### config.mk
export PLATFORM = asap7
export DESIGN_NAME = cpu_oci_trace_packer_flat
export DESIGN_NICKNAME = d
export VERILOG_FILES = /design/src/rtl/cpu_oci_trace_packer_pkg.sv /design/src/rtl/cpu_oci_trace_packer_if.sv /design/src/rtl/cpu_oci_trace_packer_fifo.sv /design/src/rtl/cpu_oci_trace_packer.sv /design/src/flat_wrapper.sv
export SDC_FILE = /design/constraint.sdc
export NUM_CORES = 1
export LEC_CHECK = 0
export BUFFER_PORTS_ARGS = -buffer_cell BUFx4_ASAP7_75t_R
export CELL_PAD_IN_SITES_DETAIL_PLACEMENT = 0
export CELL_PAD_IN_SITES_GLOBAL_PLACEMENT = 1
export CORE_ASPECT_RATIO = 2
export CORE_MARGIN = 1.5
export CORE_UTILIZATION = 45
export CORNER = TC
export DETAILED_ROUTE_END_ITERATION = 10
export HOLD_SLACK_MARGIN = 3.0
export PLACE_DENSITY = 0.74
export SYNTH_ARGS = -nofsm -noshare
export SYNTH_HDL_FRONTEND = slang
export SYNTH_HIERARCHICAL = 1
export SYNTH_MINIMUM_KEEP_SIZE = 0
export SYNTH_SLANG_ARGS = --single-unit
### constraint.sdc
# times in ps, capacitances in fF
create_clock -name clk -period 450 [get_ports clk]
set_input_delay 90 -clock clk [delete_from_list [all_inputs] [get_ports clk]]
set_output_delay 90 -clock clk [all_outputs]
set_load 1 [all_outputs]
### src/rtl/cpu_oci_trace_packer_pkg.sv
// cpu_oci_trace_pkg: shared state encoding and width helper for the OCI trace packer
package cpu_oci_trace_pkg;
   typedef enum logic [1:0] {RUN, FLUSH, DRAIN, ENDED} state_t;
   function automatic int cnt_w(input int n);
      return $clog2(n + 1);
   endfunction
endpackage

### src/rtl/cpu_oci_trace_packer_if.sv
// cpu_oci_trace_packer_if: trace frame input and FIFO read port of the trace packer
interface cpu_oci_trace_packer_if #(
   parameter int FRAME_W = 2,
   parameter int BUF_W   = 30,
   parameter int CNT_W   = 4
);
   logic               trace_valid;
   logic [FRAME_W-1:0] trace_frame;
   logic               rd_valid;
   logic               rd_ready;
   logic [BUF_W-1:0]   rd_data;
   logic [CNT_W-1:0]   rd_count;
   modport master (output trace_valid, trace_frame, rd_ready, input rd_valid, rd_data, rd_count);
   modport slave  (input trace_valid, trace_frame, rd_ready, output rd_valid, rd_data, rd_count);
endinterface

### src/rtl/cpu_oci_trace_packer_fifo.sv
// cpu_oci_trace_fifo: show-ahead word FIFO that drops pushes into a full queue unless a pop frees a slot
module cpu_oci_trace_fifo import cpu_oci_trace_pkg::*; #(
   parameter int W      = 34,
   parameter int DEPTH  = 4,
   parameter int DROP_W = 8,
   parameter int LVL_W  = cnt_w(DEPTH)
) (
   input  logic              clk,
   input  logic              reset_n,
   input  logic              push,
   input  logic [W-1:0]      din,
   input  logic              rd_ready,
   output logic              rd_valid,
   output logic [W-1:0]      dout,
   output logic [LVL_W-1:0]  level,
   output logic              overflow,
   output logic [DROP_W-1:0] drop_count
);
   localparam int PTR_W = $clog2(DEPTH);
   logic [W-1:0]     mem [DEPTH];
   logic [PTR_W-1:0] wp, rp;
   logic             pop, full, accept, drop;
   assign rd_valid = level != '0;
   assign pop      = rd_valid && rd_ready;
   assign full     = level == LVL_W'(DEPTH);
   assign accept   = push && (!full || pop);
   assign drop     = push && full && !pop;
   assign dout     = mem[rp];
   always_ff @(posedge clk or negedge reset_n) begin
      if (!reset_n) begin
         for (int i = 0; i < DEPTH; i++) mem[i] <= '0;
         wp         <= '0;
         rp         <= '0;
         level      <= '0;
         overflow   <= 1'b0;
         drop_count <= '0;
      end else begin
         if (accept) begin
            mem[wp] <= din;
            wp      <= wp + 1'b1;
         end
         if (pop) rp <= rp + 1'b1;
         level <= level + LVL_W'(accept) - LVL_W'(pop);
         if (drop) begin
            overflow   <= 1'b1;
            drop_count <= drop_count + DROP_W'(drop_count != '1);
         end
      end
   end
endmodule

### src/rtl/cpu_oci_trace_packer.sv
// cpu_oci_trace_packer: packs trace frames into tagged words, queues them and runs the end-of-test flush/drain
module cpu_oci_trace_packer import cpu_oci_trace_pkg::*; #(
   parameter int FRAME_W         = 2,
   parameter int FRAMES_PER_WORD = 15,
   parameter int DEPTH           = 4,
   parameter int DROP_W          = 8,
   parameter int BUF_W           = FRAME_W * FRAMES_PER_WORD,
   parameter int CNT_W           = cnt_w(FRAMES_PER_WORD),
   parameter int LVL_W           = cnt_w(DEPTH)
) (
   input  logic                     clk,
   input  logic                     reset_n,
   cpu_oci_trace_packer_if.slave    bus,
   input  logic                     test_ending,
   output logic [BUF_W-1:0]         dct_buffer,
   output logic [CNT_W-1:0]         dct_count,
   output logic [LVL_W-1:0]         fifo_level,
   output logic                     overflow,
   output logic [DROP_W-1:0]        drop_count,
   output logic                     test_has_ended
);
   state_t                   state;
   logic                     take, push, pop;
   logic [BUF_W-1:0]         nbuf;
   logic [BUF_W+CNT_W-1:0]   din, head;
   always_comb begin
      take = state == RUN && bus.trace_valid;
      nbuf = dct_buffer;
      nbuf[dct_count*FRAME_W +: FRAME_W] = bus.trace_frame;
      push = (take && dct_count == CNT_W'(FRAMES_PER_WORD - 1)) || (state == FLUSH && dct_count != '0);
      din  = state == FLUSH ? {dct_buffer, dct_count} : {nbuf, CNT_W'(FRAMES_PER_WORD)};
   end
   assign pop = bus.rd_valid && bus.rd_ready;
   assign {bus.rd_data, bus.rd_count} = head;
   cpu_oci_trace_fifo #(.W(BUF_W + CNT_W), .DEPTH(DEPTH), .DROP_W(DROP_W), .LVL_W(LVL_W)) u_fifo (
      .clk        (clk),
      .reset_n    (reset_n),
      .push       (push),
      .din        (din),
      .rd_ready   (bus.rd_ready),
      .rd_valid   (bus.rd_valid),
      .dout       (head),
      .level      (fifo_level),
      .overflow   (overflow),
      .drop_count (drop_count)
   );
   always_ff @(posedge clk or negedge reset_n) begin
      if (!reset_n) begin
         state          <= RUN;
         dct_buffer     <= '0;
         dct_count      <= '0;
         test_has_ended <= 1'b0;
      end else begin
         case (state)
            RUN: begin
               if (take) begin
                  dct_buffer <= push ? '0 : nbuf;
                  dct_count  <= push ? '0 : dct_count + 1'b1;
               end
               if (test_ending) state <= FLUSH;
            end
            FLUSH: begin
               dct_buffer <= '0;
               dct_count  <= '0;
               state      <= DRAIN;
            end
            // empty once this cycle's pop (if any) has taken the last entry
            DRAIN: if (fifo_level == '0 || (fifo_level == LVL_W'(1) && pop)) begin
               state          <= ENDED;
               test_has_ended <= 1'b1;
            end
            ENDED: ;
            default: state <= RUN;
         endcase
      end
   end
endmodule
### src/flat_wrapper.sv
// flat-port wrapper written by rule: the top's interface ports become plain ports
module cpu_oci_trace_packer_flat import cpu_oci_trace_pkg::*;
#(
   parameter int FRAME_W         = 2,
   parameter int FRAMES_PER_WORD = 15,
   parameter int DEPTH           = 4,
   parameter int DROP_W          = 8,
   parameter int BUF_W           = FRAME_W * FRAMES_PER_WORD,
   parameter int CNT_W           = cnt_w(FRAMES_PER_WORD),
   parameter int LVL_W           = cnt_w(DEPTH)
)
  (clk, reset_n, test_ending, dct_buffer, dct_count, fifo_level, overflow, drop_count, test_has_ended, bus_trace_valid, bus_trace_frame, bus_rd_ready, bus_rd_valid, bus_rd_data, bus_rd_count);
  cpu_oci_trace_packer_if #(.FRAME_W(FRAME_W), .BUF_W(BUF_W), .CNT_W(CNT_W)) bus_i ();
  input  logic clk;
  input  logic reset_n;
  input  logic test_ending;
  output logic [BUF_W-1:0] dct_buffer;
  output logic [CNT_W-1:0] dct_count;
  output logic [LVL_W-1:0] fifo_level;
  output logic overflow;
  output logic [DROP_W-1:0] drop_count;
  output logic test_has_ended;
  input wire logic [$bits(bus_i.trace_valid)-1:0] bus_trace_valid;
  input wire logic [$bits(bus_i.trace_frame)-1:0] bus_trace_frame;
  input wire logic [$bits(bus_i.rd_ready)-1:0] bus_rd_ready;
  output wire logic [$bits(bus_i.rd_valid)-1:0] bus_rd_valid;
  output wire logic [$bits(bus_i.rd_data)-1:0] bus_rd_data;
  output wire logic [$bits(bus_i.rd_count)-1:0] bus_rd_count;
  assign bus_i.trace_valid = bus_trace_valid;
  assign bus_i.trace_frame = bus_trace_frame;
  assign bus_i.rd_ready = bus_rd_ready;
  assign bus_rd_valid = bus_i.rd_valid;
  assign bus_rd_data = bus_i.rd_data;
  assign bus_rd_count = bus_i.rd_count;
  cpu_oci_trace_packer #(.FRAME_W(FRAME_W), .FRAMES_PER_WORD(FRAMES_PER_WORD), .DEPTH(DEPTH), .DROP_W(DROP_W), .BUF_W(BUF_W), .CNT_W(CNT_W), .LVL_W(LVL_W)) u_core (.clk(clk), .reset_n(reset_n), .bus(bus_i), .test_ending(test_ending), .dct_buffer(dct_buffer), .dct_count(dct_count), .fifo_level(fifo_level), .overflow(overflow), .drop_count(drop_count), .test_has_ended(test_has_ended));
endmodule
* Yosys cells after proc, flatten, opt, wreduce, memory -nomap -nowiden
Index checks and enable logic that the tools add are counted.
Cells by class: $add $sub $neg 7, order comparisons 3, equality and inequality tests 9, shift-type cells 2, muxes and demuxes 17, bitwise gates (word level) 2, reductions and logical operators 23
Operator list (number):
- bitwise mux 136 bit | 1
- two-way mux 34 bit | 4
- binary-select mux 34 bit (select 2 bit) | 1
- demux 34 bit (select 2 bit) | 1
- two-way mux 30 bit | 2
- one-hot mux 30 bit (2 select lines) | 1
- negator 5 -> 34 bit | 1
- variable shift 2 x 34 -> 30 bit, first input constant | 1
- indexed part select 2 x 34 -> 30 bit | 1
- bitwise mux 30 bit | 1
- logical AND 1 bit | 9
- adder 8 x 1 -> 8 bit | 1
- two-way mux 4 bit | 2
- != test 8 bit, second input constant | 1
- one-hot mux 4 bit (2 select lines) | 1
- >= comparator 3 bit, second input constant | 2
- inverter 2 -> 3 bit | 2
- one-hot mux 2 bit (3 select lines) | 1
- nonzero test 3 bit | 2
- adder 2 x 1 -> 2 bit, second input constant | 2
- adder 4 x 1 -> 4 bit, second input constant | 1
- equality test 4 bit, second input constant | 1
- two-way mux 2 bit | 2
- != test 2 x 1 -> 1 bit, second input constant | 2
- 16 further kinds | 20
Word-level totals: flip-flop bits (word level) 189, logic and storage cells 76

* Longest topological paths before layout
Gate-level depths: netlist of the first run.
word-level depth 7, depth in mapped cells 11

* Modules after synthesis
The synthesis of the first run kept the hierarchy.
By module, submodules not included:
- cpu_oci_trace_fifo | times used 1, cells an instance 790, area an instance 114.016 um^2, sequential area each 57.620 um^2
- cpu_oci_trace_packer | times used 1, cells an instance 281, area an instance 36.698 um^2, sequential area each 14.026 um^2

* Worst setup path after synthesis of the first run
No wires, ideal clock.
kind reg-to-reg, start reg u_core.dct_count[2], end reg u_core.u_fifo.level[2], arrival 388.4 ps, slack 42.7 ps, stages on the path, launching flop included 12, path buffers 1, cell sequence DFFASRHQNx1 -> BUFx3 -> NOR2x1 -> AND3x1 -> AO21x1 -> AND3x1 -> OA21x2 -> XNOR2x2 -> AND2x2 -> FAx1 -> XNOR2x2 -> XNOR2x2
Between the ends: longest elaborated chain between the ends 6, elaborated cells on any way between the ends 8
RTL lines:
- start, declared | RTL line cpu_oci_trace_packer.sv:16 | output logic [CNT_W-1:0] dct_count,
- start signal, assigned | RTL line cpu_oci_trace_packer.sv:58 | dct_count <= push ? '0 : dct_count + 1'b1;
- equality test 4 bit or nonzero test 4 bit (tied branches) | RTL line cpu_oci_trace_packer.sv:30 | push = (take && dct_count == CNT_W'(FRAMES_PER_WORD - 1)) || (state == FLUSH && dct_count != '0);
- logical AND 1 bit | RTL line cpu_oci_trace_packer.sv:30
- logical OR 1 bit (*) | RTL line cpu_oci_trace_packer.sv:30
- net u_core.push | RTL line cpu_oci_trace_packer.sv:23 | logic take, push, pop;
- logical AND 1 bit (*) | RTL line cpu_oci_trace_packer_fifo.sv:26 | assign accept = push && (!full || pop);
- adder 3 x 1 -> 3 bit (*) | RTL line cpu_oci_trace_packer_fifo.sv:43 | level <= level + LVL_W'(accept) - LVL_W'(pop);
- subtractor 3 x 1 -> 3 bit (*) | RTL line cpu_oci_trace_packer_fifo.sv:43
- end signal, assigned | RTL line cpu_oci_trace_packer_fifo.sv:43
- end, declared | RTL line cpu_oci_trace_packer_fifo.sv:15 | output logic [LVL_W-1:0] level,
Mark *: on every way through the listed nets, which the timed path passes. The rest lies on a longest branch. A chain may end at the register's enable or synchronous reset.

* Final worst setup path of the first run
start reg u_core.u_fifo.rp[0], end out bus_rd_data[10]
Between the ends: longest elaborated chain between the ends 4
RTL lines:
- start, declared | RTL line cpu_oci_trace_packer_fifo.sv:21 | logic [PTR_W-1:0] wp, rp;
- start signal, assigned | RTL line cpu_oci_trace_packer_fifo.sv:42 | if (pop) rp <= rp + 1'b1;
- inverter 2 -> 3 bit (implied by the code) | RTL line cpu_oci_trace_packer_fifo.sv:28 | assign dout = mem[rp];
- binary-select mux 34 bit (select 2 bit) | RTL line cpu_oci_trace_packer_fifo.sv:28
- two-way mux 34 bit (implied by the code) (2 in series) | RTL line cpu_oci_trace_packer_fifo.sv:28
- end, declared | RTL line flat_wrapper.sv:27 | output wire logic [$bits(bus_i.rd_data)-1:0] bus_rd_data;
Every way passes these cells. The select of a mux whose other input is x is not followed.

==> results.md, run 1 <==
Floorplan:
- The area enclosed by the die boundary is 460 µm².
- The y dimension of the die is 28.9 µm.
- The I/O pin total is 89.
- The horizontal die dimension is 15.9 µm.
- In this run the core area contains 95 standard-cell rows.
- For this configuration, the core starts out at a cell density of 0.455.
- The total area inside the core boundary comes to 331 µm².

GRT:
- Across every metal layer, demand over resource in global routing totals 0.0918.
- The number of global-route vias before repair was 9432.
- The first global-routing pass estimated 5270 µm of wire.
- After global routing the overflow that remains totals 0.
- The largest net degree at the start of global routing is 117.

Pwr:
- VDD sags by at most 4.50 mV.
- Of the total power, the share spent switching nets is 0.343.
- The combinational share of power is 0.409.
- Power spread over the standard cell area amounts to 9450 nW/µm².
- Of the total power, the clock network draws 0.306.
- In this run the static leakage power is 141 nW.
- Of the total power, registers draw 0.284.
- For this design the total switching power over the nets is 0.573 mW.
- Internal power comes to 1.09 mW.

CTS:
- Buffers inserted to repair hold after CTS numbered 0.
- The clock latency of the later-clocked register in the worst-skew pair is 84 ps.
- The clock buffer count from CTS is 17.
- The number of buffers inserted to repair setup after CTS is 0.
- In this run, post-CTS repair resized a total of 0 instances.
- In this run the deepest clock path goes through 2 buffers.
- TritonCTS built the clock tree.
- The tree built by TritonCTS fans out to 189 sinks.
- The clock transition at the registers of the reported paths is 14 ps.
- The H-tree was split into 4 levels.
- The root buffer cell chosen for the clock tree is BUFx8_ASAP7_75t_R.

STA:
- The highest clock rate is 2230 MHz.
- The worst path meets setup with 1.34 ps of slack.
- For the final routed database, the setup TNS stands at 0 ps.
- On the final layout, the worst clock skew is 11.8 ps.
- Setup violations remaining at the end of the flow were counted as 0.
- The count of endpoints failing hold in the final timing report is 0.
- In the finished design, the share of the clock period the worst path needs comes to 0.997.
- Across all hold checks on the routed design, the worst slack comes to 28.3 ps.
- The final-report max-slew violation count was 0.
- The clock period minus final worst setup slack is 449 ps.
- In this run the tightest slew margin relative to its limit is 0.453.
- Setup repair after global routing could not meet its margin everywhere.
- For the pin with the worst max-slew slack, the measured transition is 175 ps.

Setup path:
- The peak fanout along the critical path is 116.
- The signal arrival time at the worst endpoint is 359 ps.
- For the worst flop-to-flop path, the logic depth is 9.
- The category of the most critical setup path is register to output pin.
- STA classifies the critical path startpoint as a register.
- The capturing element type of the critical path is an output pin.
- The required time reported for the critical path endpoint is 360 ps.

Place:
- After detailed placement, the total cell area comes to 169 µm².
- The placer congestion estimate is 0.543.
- Before CTS, the worst setup slack after placement is 51.6 ps.
- Port buffering added 88 buffers.
- Detailed placement ended at an HPWL of 2300 µm.
- Including well taps, the total number of placed cells is 1487.

Detailed routing:
- The final routed DRC violation total is 0.
- Dividing the detail-routed wire length by the instance count gives 2.28 µm.
- For this block, wires on M2 add up to 1300 µm.
- The count of routing violations after the opening detailed-route iteration is 238.
- The post-detailed-route count of antenna-violating nets is 0.
- The first detailed-routing pass ran for 4 iterations.
- The final layout contains routed wiring with a total length of 3460 µm.
- The length of routed M3 wiring is 1840 µm.
- Dividing the detail-routed via count by the number of cells gives 6.99.
- Summing over every cut layer, the via total after detailed routing is 10615.
- After detailed routing, the M4 layer carries 266 µm of wire.

Layout:
- 0 antenna diodes ended up in the layout.
- The summed area of non-filler cells in the final layout is 176 µm².
- The area growth from synthesis to final layout is 17.0%.
- The net total in the final layout is 1324.
- The share of final-layout standard cells stronger than drive strength 1 is 0.263.
- The post-layout instance count excluding filler cells is 1519.
- The filler cells instantiated in the layout total 1847.

Yosys:
- Counting flops with an async set or reset pin after synthesis yields a share of 1.00.
- The Yosys step of the flow raised 34 warnings.
- Of the post-synthesis cell area, the dominant cell type holds 0.475.
- In this run the mean area of a mapped cell was 0.141 µm².
- After synthesis the cells add up to 151 µm².
- Synthesis produced a netlist whose cell count is 1071.
- The commonest register cell after synthesis is DFFASRHQNx1_ASAP7_75t_R.
- The number of distinct library cell variants in the gate-level netlist after synthesis is 38.
- The cell type contributing the most total cell area after synthesis is DFFASRHQNx1_ASAP7_75t_R.
- The flip-flop and latch count after synthesis is 189.
- Yosys attributes the largest share of cell area to DFFASRHQNx1_ASAP7_75t_R, AO21x1_ASAP7_75t_R, OA21x2_ASAP7_75t_R.
- The sequential-to-total area share from yosys stat is 0.475.

Outcome:
- The run finished with clean final reports.

Min path:
- The worst min-delay path class is input port to asynchronous set/reset pin.

Flow run:
- The count of max-cap constraint violations is 0.
==> critical path, stage by stage (launching register included) <==
cell                     delay (ps)
DFFASRHQNx1_ASAP7_75t_R          71
BUFx24_ASAP7_75t_R               45
NAND2x1_ASAP7_75t_R              39
OA21x2_ASAP7_75t_R               27
AO21x1_ASAP7_75t_R               21
BUFx4_ASAP7_75t_R                25
==> final timing paths <==
check,start,endpoint,slack (ps)
max reg2reg,u_core/dct_count[3]$_DFFE_PN0P_,u_core/u_fifo/mem[47]$_DFFE_PN0P_,42
min in group clk,u_core/dct_buffer[20]$_DFFE_PN0P_,u_core/dct_buffer[20]$_DFFE_PN0P_,57
max in group asynchronous,reset_n,u_core/u_fifo/mem[24]$_DFFE_PN0P_,277
max,u_core/u_fifo/rp[0]$_DFFE_PN0P_,bus_rd_data[10],1
min,reset_n,u_core/u_fifo/mem[2]$_DFFE_PN0P_,28
min reg2reg,u_core/dct_buffer[20]$_DFFE_PN0P_,u_core/dct_buffer[20]$_DFFE_PN0P_,57
==> state kept, by name, indices dropped and copies added, names as in the netlist <==
signal                    flops
u_core/u_fifo/rp              2
u_core/dct_buffer            30
u_core/u_fifo/drop_count      8
u_core/u_fifo/mem           136
u_core/test_has_ended         1
u_core/u_fifo/overflow        1
u_core/u_fifo/wp              2
u_core/u_fifo/level           3
u_core/state                  2
u_core/dct_count              4
==> cells by family after synthesis <==
group / after synthesis / synth area share
adder cells (fa/ha/maj): 1 / 0.00135
AO/OA/AOI/OAI: 348 / 0.237
flip-flops: 189 / 0.475
XOR/XNOR: 13 / 0.0138
other: 2 / 0.000580
AND/OR/NAND/NOR: 307 / 0.182
buffers and inverters: 211 / 0.0895
==> routing by layer <==
metal	vias up	part of all wire	track usage
M7	-	0	0
M6	0	0	0
M5	0	0.016	0.0180
M4	46	0.077	0.0286
M3	507	0.53	0.196
M2	6186	0.38	0.204
M1	3876	-	-
==> Yosys cell counts (2+ instances only) <==
| library cell | number |
|---|---|
| AND2x2_ASAP7_75t_R | 14 |
| AND3x1_ASAP7_75t_R | 58 |
| AND4x1_ASAP7_75t_R | 12 |
| AO21x1_ASAP7_75t_R | 142 |
| AO21x2_ASAP7_75t_R | 28 |
| AO32x1_ASAP7_75t_R | 7 |
| AOI21x1_ASAP7_75t_R | 11 |
| BUFx12f_ASAP7_75t_R | 2 |
| BUFx2_ASAP7_75t_R | 40 |
| BUFx3_ASAP7_75t_R | 16 |
| BUFx6f_ASAP7_75t_R | 18 |
| DFFASRHQNx1_ASAP7_75t_R | 189 |
| INVx1_ASAP7_75t_R | 131 |
| INVx2_ASAP7_75t_R | 3 |
| NAND2x1_ASAP7_75t_R | 89 |
| NAND2x2_ASAP7_75t_R | 3 |
| NOR2x1_ASAP7_75t_R | 76 |
| OA211x2_ASAP7_75t_R | 38 |
| OA21x2_ASAP7_75t_R | 90 |
| OAI21x1_ASAP7_75t_R | 6 |
| OAI22x1_ASAP7_75t_R | 22 |
| OR2x2_ASAP7_75t_R | 5 |
| OR3x1_ASAP7_75t_R | 41 |
| OR4x1_ASAP7_75t_R | 4 |
| TIEHIx1_ASAP7_75t_R | 2 |
| XNOR2x2_ASAP7_75t_R | 12 |
==> power groups by stage <==
stage | logic [mW] | clock network (mW) | registers, mW
final | 0.683 | 0.511 | 0.474
after global routing | 0.719 | 0.531 | 0.476
after CTS | 0.691 | 0.516 | 0.474
after detailed placement | 0.690 | 0 | 0.483
after global placement | 0.689 | 0 | 0.482
after floorplan | 0.470 | 0 | 0.478
==> layout by cell type, fill, tap and decap left out, types with 21 or more instances in the layout <==
| cell | count |
|---|---|
| AO21x1_ASAP7_75t_R | 142 |
| OR3x1_ASAP7_75t_R | 41 |
| OA211x2_ASAP7_75t_R | 38 |
| AND3x1_ASAP7_75t_R | 58 |
| NAND2x1_ASAP7_75t_R | 88 |
| TIEHIx1_ASAP7_75t_R | 189 |
| OAI22x1_ASAP7_75t_R | 22 |
| NOR2x1_ASAP7_75t_R | 76 |
| DFFASRHQNx1_ASAP7_75t_R | 189 |
| BUFx3_ASAP7_75t_R | 21 |
| BUFx4_ASAP7_75t_R | 87 |
| AO21x2_ASAP7_75t_R | 28 |
| INVx1_ASAP7_75t_R | 131 |
| OA21x2_ASAP7_75t_R | 90 |
==> cell type report <==
class	count	area, µm²	share of cell area
Sequential cell	189	71.6	0.406
Multi-Input combinational cell	669	65.6	0.372
Tap cell	190	5.54	0.0314
Inverter	134	5.90	0.0335
Timing Repair Buffer	116	12.2	0.0692
Clock inverter	10	1.15	0.00653
Clock buffer	22	6.14	0.0348
Tie cell	189	8.27	0.0469
==> per-stage QoR <==
stage / util / power [mW]
6_report: 0.533 / 1.67
4_1_cts: 0.533 / 1.68
2_1_floorplan: - / 0.948
3_5_place_dp: 0.511 / 1.17
5_1_grt: 0.533 / 1.73
3_3_place_gp: 0.511 / 1.17
No activity file was read; power rests on OpenSTA's default activity.
==> run 2: changes to the inputs <==
--- a/config.mk
+++ b/config.mk
@@ -5,6 +5,7 @@
 export SDC_FILE = /design/constraint.sdc
 export NUM_CORES = 1
 export LEC_CHECK = 0
+export ABC_AREA = 1
 export BUFFER_PORTS_ARGS = -buffer_cell BUFx4_ASAP7_75t_R
 export CELL_PAD_IN_SITES_DETAIL_PLACEMENT = 0
 export CELL_PAD_IN_SITES_GLOBAL_PLACEMENT = 1
@@ -14,7 +15,7 @@
 export CORNER = TC
 export DETAILED_ROUTE_END_ITERATION = 10
 export HOLD_SLACK_MARGIN = 3.0
-export PLACE_DENSITY = 0.74
+export PLACE_DENSITY = 0.75
 export SYNTH_ARGS = -nofsm -noshare
 export SYNTH_HDL_FRONTEND = slang
 export SYNTH_HIERARCHICAL = 1
==> results.md, run 2 <==
Pwr:
- The static leakage is 159 nW.
- Power spread over the standard cell area amounts to 7520 nW/µm².
- IR analysis of the VDD net gives a maximum drop of 3.35 mV.

Layout:
- The number of diodes is 0.
- In the layout the commonest cells are AO21x1_ASAP7_75t_R, NAND2x1_ASAP7_75t_R, DFFASRHQNx1_ASAP7_75t_R, TIEHIx1_ASAP7_75t_R, OR3x1_ASAP7_75t_R.
- The commonest non-fill, non-tap cell in the layout is AO21x1_ASAP7_75t_R.
- The register with the most flip-flops in the layout has 136 of them.
- The area growth from synthesis to final layout is 15.3%.
- In the final layout, the registers with the most flip-flops are u_core/u_fifo/mem: 136 flops, u_core/dct_buffer: 30 flops, u_core/u_fifo/drop_count: 8 flops.
- More flip-flops sit in one register than any other, and that register is u_core/u_fifo/mem.
- The count of filler cells inserted in the layout is 2014.
- The share of final-layout standard cells stronger than drive strength 1 is 0.136.
- The net total in the final layout is 1484.

Yosys:
- The flip-flop and latch count after synthesis is 189.
- After technology mapping, the gate count stands at 1242.
- The commonest register cell after synthesis is DFFASRHQNx1_ASAP7_75t_R.
- Synthesis instantiated 31 different standard cells from the library.
- The cell type contributing the most total cell area after synthesis is DFFASRHQNx1_ASAP7_75t_R.
- For this run, the register share of the synthesized area comes to 0.434.
- The mean area per synthesized cell is 0.133 µm².
- Of all flip-flops after synthesis, the portion carrying an async set or reset was 1.00.
- During synthesis, Yosys emitted a total of 34 warnings.
- Sorting the synthesized cells by area gives the leading types as DFFASRHQNx1_ASAP7_75t_R, AO21x1_ASAP7_75t_R, NAND2x1_ASAP7_75t_R.
- The most used standard cell by instance count after synthesis is AO21x1_ASAP7_75t_R.
- The area share of the largest cell type after synthesis is 0.434.
- The commonest cells after synthesis are AO21x1_ASAP7_75t_R, NAND2x1_ASAP7_75t_R, DFFASRHQNx1_ASAP7_75t_R.
- The cell area that synthesis handed to floorplanning was 165 µm².

Place:
- The post-detailed-placement half-perimeter wirelength is 2600 µm.
- At the placement stage, the worst setup path has a slack of 47.4 ps.
- Routability-driven placement finished with a final weighted congestion of 0.531.
- The number of input and output port buffers inserted is 88.

Setup path:
- The worst setup path is launched from a register.
- Counting cells, the worst reg-to-reg path comes to 11.
- Of all nets on the critical path, the largest fanout is 68.
- For the worst setup path, the data arrival time is 344 ps.
- The worst setup path is captured at an output pin.
- The worst path buffer plus inverter count is 2.
- The endpoint identified for the worst register-to-register timing path is u_core/u_fifo/mem[65]$_DFFE_PN0P_.
- The launching point of the worst reg2reg path is u_core/dct_count[0]$_DFFE_PN0P_.
- The cell type of the slowest stage on the worst timing path is DFFASRHQNx1_ASAP7_75t_R.
- The most frequent cell on the critical path is AO21x1_ASAP7_75t_R.
- The critical path's largest stage delay is 66 ps.
- The category of the most critical setup path is register to output pin.
- The register-to-register setup slack is 24 ps.
- In this design, the largest share of critical-path delay is due to buffers and inverters.
- The critical path starts at u_core/u_fifo/rp[1]$_DFFE_PN0P_.
- The required time reported for the critical path endpoint is 360 ps.
- The critical path crosses 5 cells after its start point.
- Walking the worst path, the cells encountered are BUFx4f > AO21x1 > AO21x1 > NAND2x1 > BUFx4.

STA:
- At the pin with the least slew margin, the transition time is 294 ps.
- Setup repair after global routing left no endpoint under its margin.
- Of the available clock period, the critical path in the final layout requires 0.964.
- The highest clock rate is 2300 MHz.
- The final-report max-slew violation count is 0.
- Setup violations remaining at the end of the flow were counted as 0.
- The count of endpoints failing hold in the final timing report was 0.
- Summed over all failing endpoints, the final setup total negative slack is 0 ps.
- The clock period minus final worst setup slack is 434 ps.
- In this run the tightest slew margin relative to its limit is 0.0810.
- The worst-case clock skew is 8.35 ps.
- Setup slack on the critical path of the routed design comes to 16.1 ps.

GRT:
- The global-route wire length before repair is 6140 µm.
- Global routing finished with a remaining overflow of 0.
- The global routing stage identified its most utilized layer as M3.
- The aggregate global-route resource usage is 0.0972.
- The M3 track demand over resource is 0.227.
- The M4 track utilization from global routing is 0.0224.
- The number of global-route vias before repair is 11041.
- The largest net degree at the start of global routing is 95.
- The global-route track usage on M2 is 0.200.

CTS:
- The clock reaches the later pin of the worst-skew pair after 82 ps.
- The clock passes through at most 2 buffers.
- The tree built by TritonCTS fans out to 189 sinks.
- The H-tree was split into 4 levels.
- Clock tree synthesis selected as its root buffer the cell BUFx8_ASAP7_75t_R.
- The hold buffer count at CTS is 0.
- TritonCTS built the clock tree.
- The number of clock buffers added by TritonCTS is 17.
- The clock transition at the registers of the reported paths is 14 ps.

Floorplan:
- The I/O pin total is 89.
- The die covers 497 µm².
- In this run the standard cell core region covers 361 µm².
- The floorplan step set the die width to 16.5 µm.
- The cell row count is 99.
- The die is 30.1 µm tall.
- The initial utilization of the core area, before any placement, comes to 0.457.

Detailed routing:
- Wires add up to 4000 µm.
- The post-detailed-route count of antenna-violating nets is 0.
- Before antenna repair, the detailed router went through 4 iterations.
- For this run, design rule violations remaining after detail routing come to 0.
- After detailed routing, the average wire length per cell comes to 2.37 µm.
- The detailed router finished its first iteration with 176 violations.
- The total vias in the final route is 11817.
- Dividing the detail-routed via count by the number of cells gives 7.01.

Outcome:
- The run finished with clean final reports.

Flow run:
- The count of max-cap constraint violations is 0.

Min path:
- The worst min-delay path class is input port to asynchronous set/reset pin.
[run 2: changes by cell type in the layout (fill, tap and decap cells not counted), sizes merged, moves of 12 or more]
cell and change:
AND3 -50, AND4 -12, AO21 +110, AOI21 +20
INV -32, NAND2 +141, NOR2 -50, OA21 -86
OA211 -38, OAI21 +86, OAI22 -21, OR3 +95
XNOR2 -12
[run 2: worst max path at each step]
| stage | end | slack, ps |
|---|---|---|
| detailed placement | u_core/u_fifo/mem[65]$_DFFE_PN0P_ | 47 |
| finish | bus_rd_data[7] | 16 |
| global route | bus_rd_data[7] | 6 |
| global placement | u_core/u_fifo/mem[97]$_DFFE_PN0P_ | 53 |
| floorplan | u_core/u_fifo/level[2]$_DFF_PN0_ | 77 |
| CTS | bus_rd_data[7] | 0.9 |
[run 2: cells by family (layout without fill, tap and decap cells)]
kind of cell,after synthesis,count (layout),synth area share
adder cells (fa/ha/maj),1,1,0.00124
flip-flops,189,189,0.434
buffers and inverters,200,259,0.0791
XOR/XNOR,12,12,0.0117
AND/OR/NAND/NOR,429,429,0.234
AO/OA/AOI/OAI,409,409,0.240
other,2,189,0.000530
[run 2: final cells by class]
cell class | instances | area [µm²] | share of cell area
timing repair buffer | 122 | 12.6 | 0.0662
multi-input combinational | 851 | 80.2 | 0.422
inverter | 106 | 4.93 | 0.0259
clock inverter | 5 | 0.379 | 0.00199
tap | 198 | 5.77 | 0.0304
tie | 189 | 8.27 | 0.0435
sequential | 189 | 71.6 | 0.377
clock buffer | 26 | 6.40 | 0.0337
[run 2: metal layers]
layer | vias up | wire [µm]
M1 | 4376 | -
M2 | 6783 | 1390
M3 | 603 | 2250
M4 | 55 | 304
M5 | 0 | 64
M6 | 0 | 0
M7 | - | 0
[run 2: worst register-to-register path, delay by kind of cell, from the launching register on]
family	cells	stage delay, ps
AND/OR/NAND/NOR	6	189
flip-flops	1	97
buffers and inverters	4	88
AO/OA/AOI/OAI	1	30
[run 2: power breakdown]
part | internal, mW | total, mW | switching, mW
sequential | 0.383 | 0.395 | 0.0117
clock | 0.297 | 0.496 | 0.199
combinational | 0.273 | 0.539 | 0.266
total | 0.953 | 1.43 | 0.477
[run 2: stage by stage]
step | utilization | instance area (µm²) | power, mW | hold WS [ps] | cells
5_1_grt | 0.527 | 190 | 1.48 | 15.2 | 1686
3_3_place_gp | 0.508 | 183 | 0.948 | 56.1 | 1655
3_5_place_dp | 0.508 | 183 | 0.948 | 56.0 | 1655
2_1_floorplan | - | 173 | 0.771 | 53.8 | 1429
6_report | 0.527 | 190 | 1.43 | 15.9 | 1686
4_1_cts | 0.527 | 190 | 1.44 | 36.2 | 1686
[run 2: what timing repair did]
action	in CTS	in global routing
setup buffers	0	0
endpoints found under the setup margin	0	15
gates resized for setup	0	2
==> run 3: changes to the inputs <==
--- a/config.mk
+++ b/config.mk
@@ -16,6 +16,7 @@
 export DETAILED_ROUTE_END_ITERATION = 10
 export HOLD_SLACK_MARGIN = 3.0
 export PLACE_DENSITY = 0.75
+export SETUP_SLACK_MARGIN = 15.0
 export SYNTH_ARGS = -nofsm -noshare
 export SYNTH_HDL_FRONTEND = slang
 export SYNTH_HIERARCHICAL = 1
==> constraint.sdc (replaced) <==
# times in ps, capacitances in fF
create_clock -name clk -period 433 [get_ports clk]
set_input_delay 86.6 -clock clk [delete_from_list [all_inputs] [get_ports clk]]
set_output_delay 86.6 -clock clk [all_outputs]
set_load 1 [all_outputs]
==> results.md, run 3 (synthesized netlist as in run 2, its figures left out) <==
CTS:
- CTS built an H-tree with a depth of 4.
- At the later pin of the worst-skew pair, clock insertion delay measures 83 ps.
- The clock sink count is 189.
- The clock buffer count from CTS is 17.
- TritonCTS built the clock tree.
- The clock transition at the registers of the reported paths is 15 ps.
- Counting along the longest clock path gives a buffer depth of 2.
- CTS placed an instance of BUFx8_ASAP7_75t_R at the clock tree root.

Layout:
- The largest registers in the layout are u_core/u_fifo/mem: 136 flops, u_core/dct_buffer: 30 flops, u_core/u_fifo/drop_count: 8 flops.
- The area growth from synthesis to final layout is 16.2%.
- The number of antenna diodes in the final layout is 0.
- In the layout the commonest cells are AO21x1_ASAP7_75t_R, NAND2x1_ASAP7_75t_R, DFFASRHQNx1_ASAP7_75t_R, TIEHIx1_ASAP7_75t_R, OR3x1_ASAP7_75t_R.
- The register ranked first by flip-flop count is u_core/u_fifo/mem.
- The share of final-layout standard cells stronger than drive strength 1 is 0.137.
- The register with the most flip-flops in the layout has 136 of them.
- The commonest non-fill, non-tap cell in the layout is AO21x1_ASAP7_75t_R.
- The net total in the final layout is 1486.

Floorplan:
- The floorplan has 99 rows.
- The horizontal die dimension is 16.5 µm.
- The core footprint is 361 µm².
- The I/O pin total is 89.
- The y dimension of the die is 30.1 µm.
- The area enclosed by the die boundary is 497 µm².
- The initial core utilization is 0.457.

Setup path:
- STA classifies the critical path endpoint as an output pin.
- The register-to-register setup slack is 29 ps.
- The category of the most critical setup path is register to output pin.
- The required time reported for the critical path endpoint is 346 ps.
- The cell type of the slowest stage on the worst timing path is DFFASRHQNx1_ASAP7_75t_R.
- On the critical path the largest part of the delay comes from buffers and inverters.
- The largest single stage delay on the critical path is 68 ps.
- The peak fanout along the critical path is 68.
- The type of element launching the critical path is a register.
- The critical path goes through BUFx6f > AO21x1 > AO21x1 > NAND2x1 > BUFx4.
- By instance count, the cell type seen most on the critical path is AO21x1_ASAP7_75t_R.
- The worst path buffer plus inverter count is 2.
- The signal arrival time at the worst endpoint is 325 ps.

STA:
- The worst-case clock skew is 8.54 ps.
- After routing, the total negative slack on setup checks comes to 0 ps.
- The count of endpoints failing hold in the final timing report came to 0.
- Setup repair after global routing left no endpoint under its margin.
- Static timing analysis puts the maximum clock frequency at 2430 MHz.
- The clock period minus final worst setup slack is 411 ps.
- On the final layout, the worst hold slack is 12.1 ps.
- The fraction of the cycle the final worst path needs is 0.950.
- The count of endpoints failing setup in the final report is 0.
- The final-report max-slew violation count was 0.
- Headroom to the max-slew limit came out at 0.379.
- The transition time at the pin with the least slew margin is 199 ps.

Detailed routing:
- After detailed routing, the number of vias per cell comes to 7.06.
- The post-detailed-route count of antenna-violating nets is 0.
- The routed length on M2 is 1410 µm.
- Summed over all nets, wire length on M3 after detailed routing comes to 2260 µm.
- The number of iterations in the first detailed-routing pass is 5.
- The count of routing violations after the opening detailed-route iteration is 227.
- The per-cell routed wire length is 2.41 µm.
- Wire segments on M4 add up to 321 µm in the final route.
- The total vias in the final route is 11919.
- The final routed DRC violation total is 0.
- The final wirelength is 4070 µm.

GRT:
- The global-route wire length before repair is 6220 µm.
- The leftover overflow at the end of global routing is 0.
- The number of global-route vias before repair is 11057.
- Entering global routing, the biggest net connects 86 pins.
- The aggregate global-route resource usage is 0.0980.

Place:
- The placer congestion estimate is 0.541.
- The number of input and output port buffers inserted is 88.
- The post-detailed-placement half-perimeter wirelength is 2630 µm.

Min path:
- The min-delay analysis places its worst path in the category input port to asynchronous set/reset pin.

Pwr:
- The power density over the cells is 7860 nW/µm².
- For this design the static power due to leakage is 161 nW.
- Across the VDD grid, the largest voltage drop is 3.40 mV.

Flow run:
- The count of max-cap constraint violations is 0.

Outcome:
- The run finished with clean final reports.
==> run 3: changes by cell type in the layout (fill, tap and decap cells not counted), moves of 3 or more <==
cell                      delta
BUFx2_ASAP7_75t_R            -5
BUFx8_ASAP7_75t_R            -3
CKINVDCx6p67_ASAP7_75t_R     +3
INVx3_ASAP7_75t_R            -4
INVx5_ASAP7_75t_R            +7
INVx6_ASAP7_75t_R            +3
==> run 3: worst paths after layout <==
path                                                         start                                      end  depth (start not counted)
max                                u_core/u_fifo/rp[1]$_DFFE_PN0P_                           bus_rd_data[7]                          5
min                                                        reset_n       u_core/u_fifo/mem[112]$_DFFE_PN0P_                          1
max reg2reg                        u_core/dct_count[0]$_DFFE_PN0P_        u_core/u_fifo/mem[80]$_DFFE_PN0P_                         11
min reg2reg                u_core/u_fifo/drop_count[7]$_DFFE_PN0P_  u_core/u_fifo/drop_count[7]$_DFFE_PN0P_                          1
max in group asynchronous                                  reset_n       u_core/u_fifo/mem[131]$_DFFE_PN0P_                          2
min in group clk                                       test_ending              u_core/state[0]$_DFFE_PN0P_                          3
==> run 3: metal layers <==
layer	track usage	part of all wire	vias to the layer above
M1	-	-	4381
M2	0.204	0.35	6839
M3	0.226	0.56	646
M4	0.0232	0.079	53
M5	0.0183	0.016	0
M6	0	0	0
M7	0	0	-
==> run 3: stage by stage <==
stage,total power [mW],utilization,cells,cell area [µm²],worst slack (ps)
floorplan,0.801,-,1429,173,60.1
global route,1.56,0.531,1689,192,15.8
CTS,1.52,0.530,1686,191,19.4
detailed placement,0.985,0.508,1654,183,22.0
finish,1.51,0.531,1689,192,21.6
global placement,0.985,0.508,1654,183,27.1
==> run 3: timing repair <==
action,4_1_cts,5_1_grt
resized for setup,0,4
setup endpoints to repair,0,115
hold buffers,0,0
hold endpoints to repair,0,0
setup buffers,0,2
==> run 3: power breakdown <==
group | leakage, nW | total, mW | internal, mW | switching (mW)
combinational | 116 | 0.560 | 0.282 | 0.278
sequential | 34.3 | 0.409 | 0.397 | 0.0115
clock | 10.7 | 0.538 | 0.293 | 0.245
==> run 3: final cells by class <==
class                   instances  area (µm²)
fillers                      2025         169
flip-flops and latches        189        71.6
repair buffers                123        12.9
multi-input cells             851        80.2
clock buffers                  18        5.51
tie cells                     189        8.27
inverters                     106        4.96
clock inverters                14        2.41
repair inverters                1      0.0583
well taps                     198        5.77
==> run 3: worst reg2reg max path: cells and delay by family, from the launching register on <==
| family | cells | stage delay, ps |
|---|---|---|
| buffers and inverters | 4 | 103 |
| and+or+nand+nor | 6 | 157 |
| AOI/OAI and AO/OA | 1 | 36 |
| DFF | 1 | 86 |
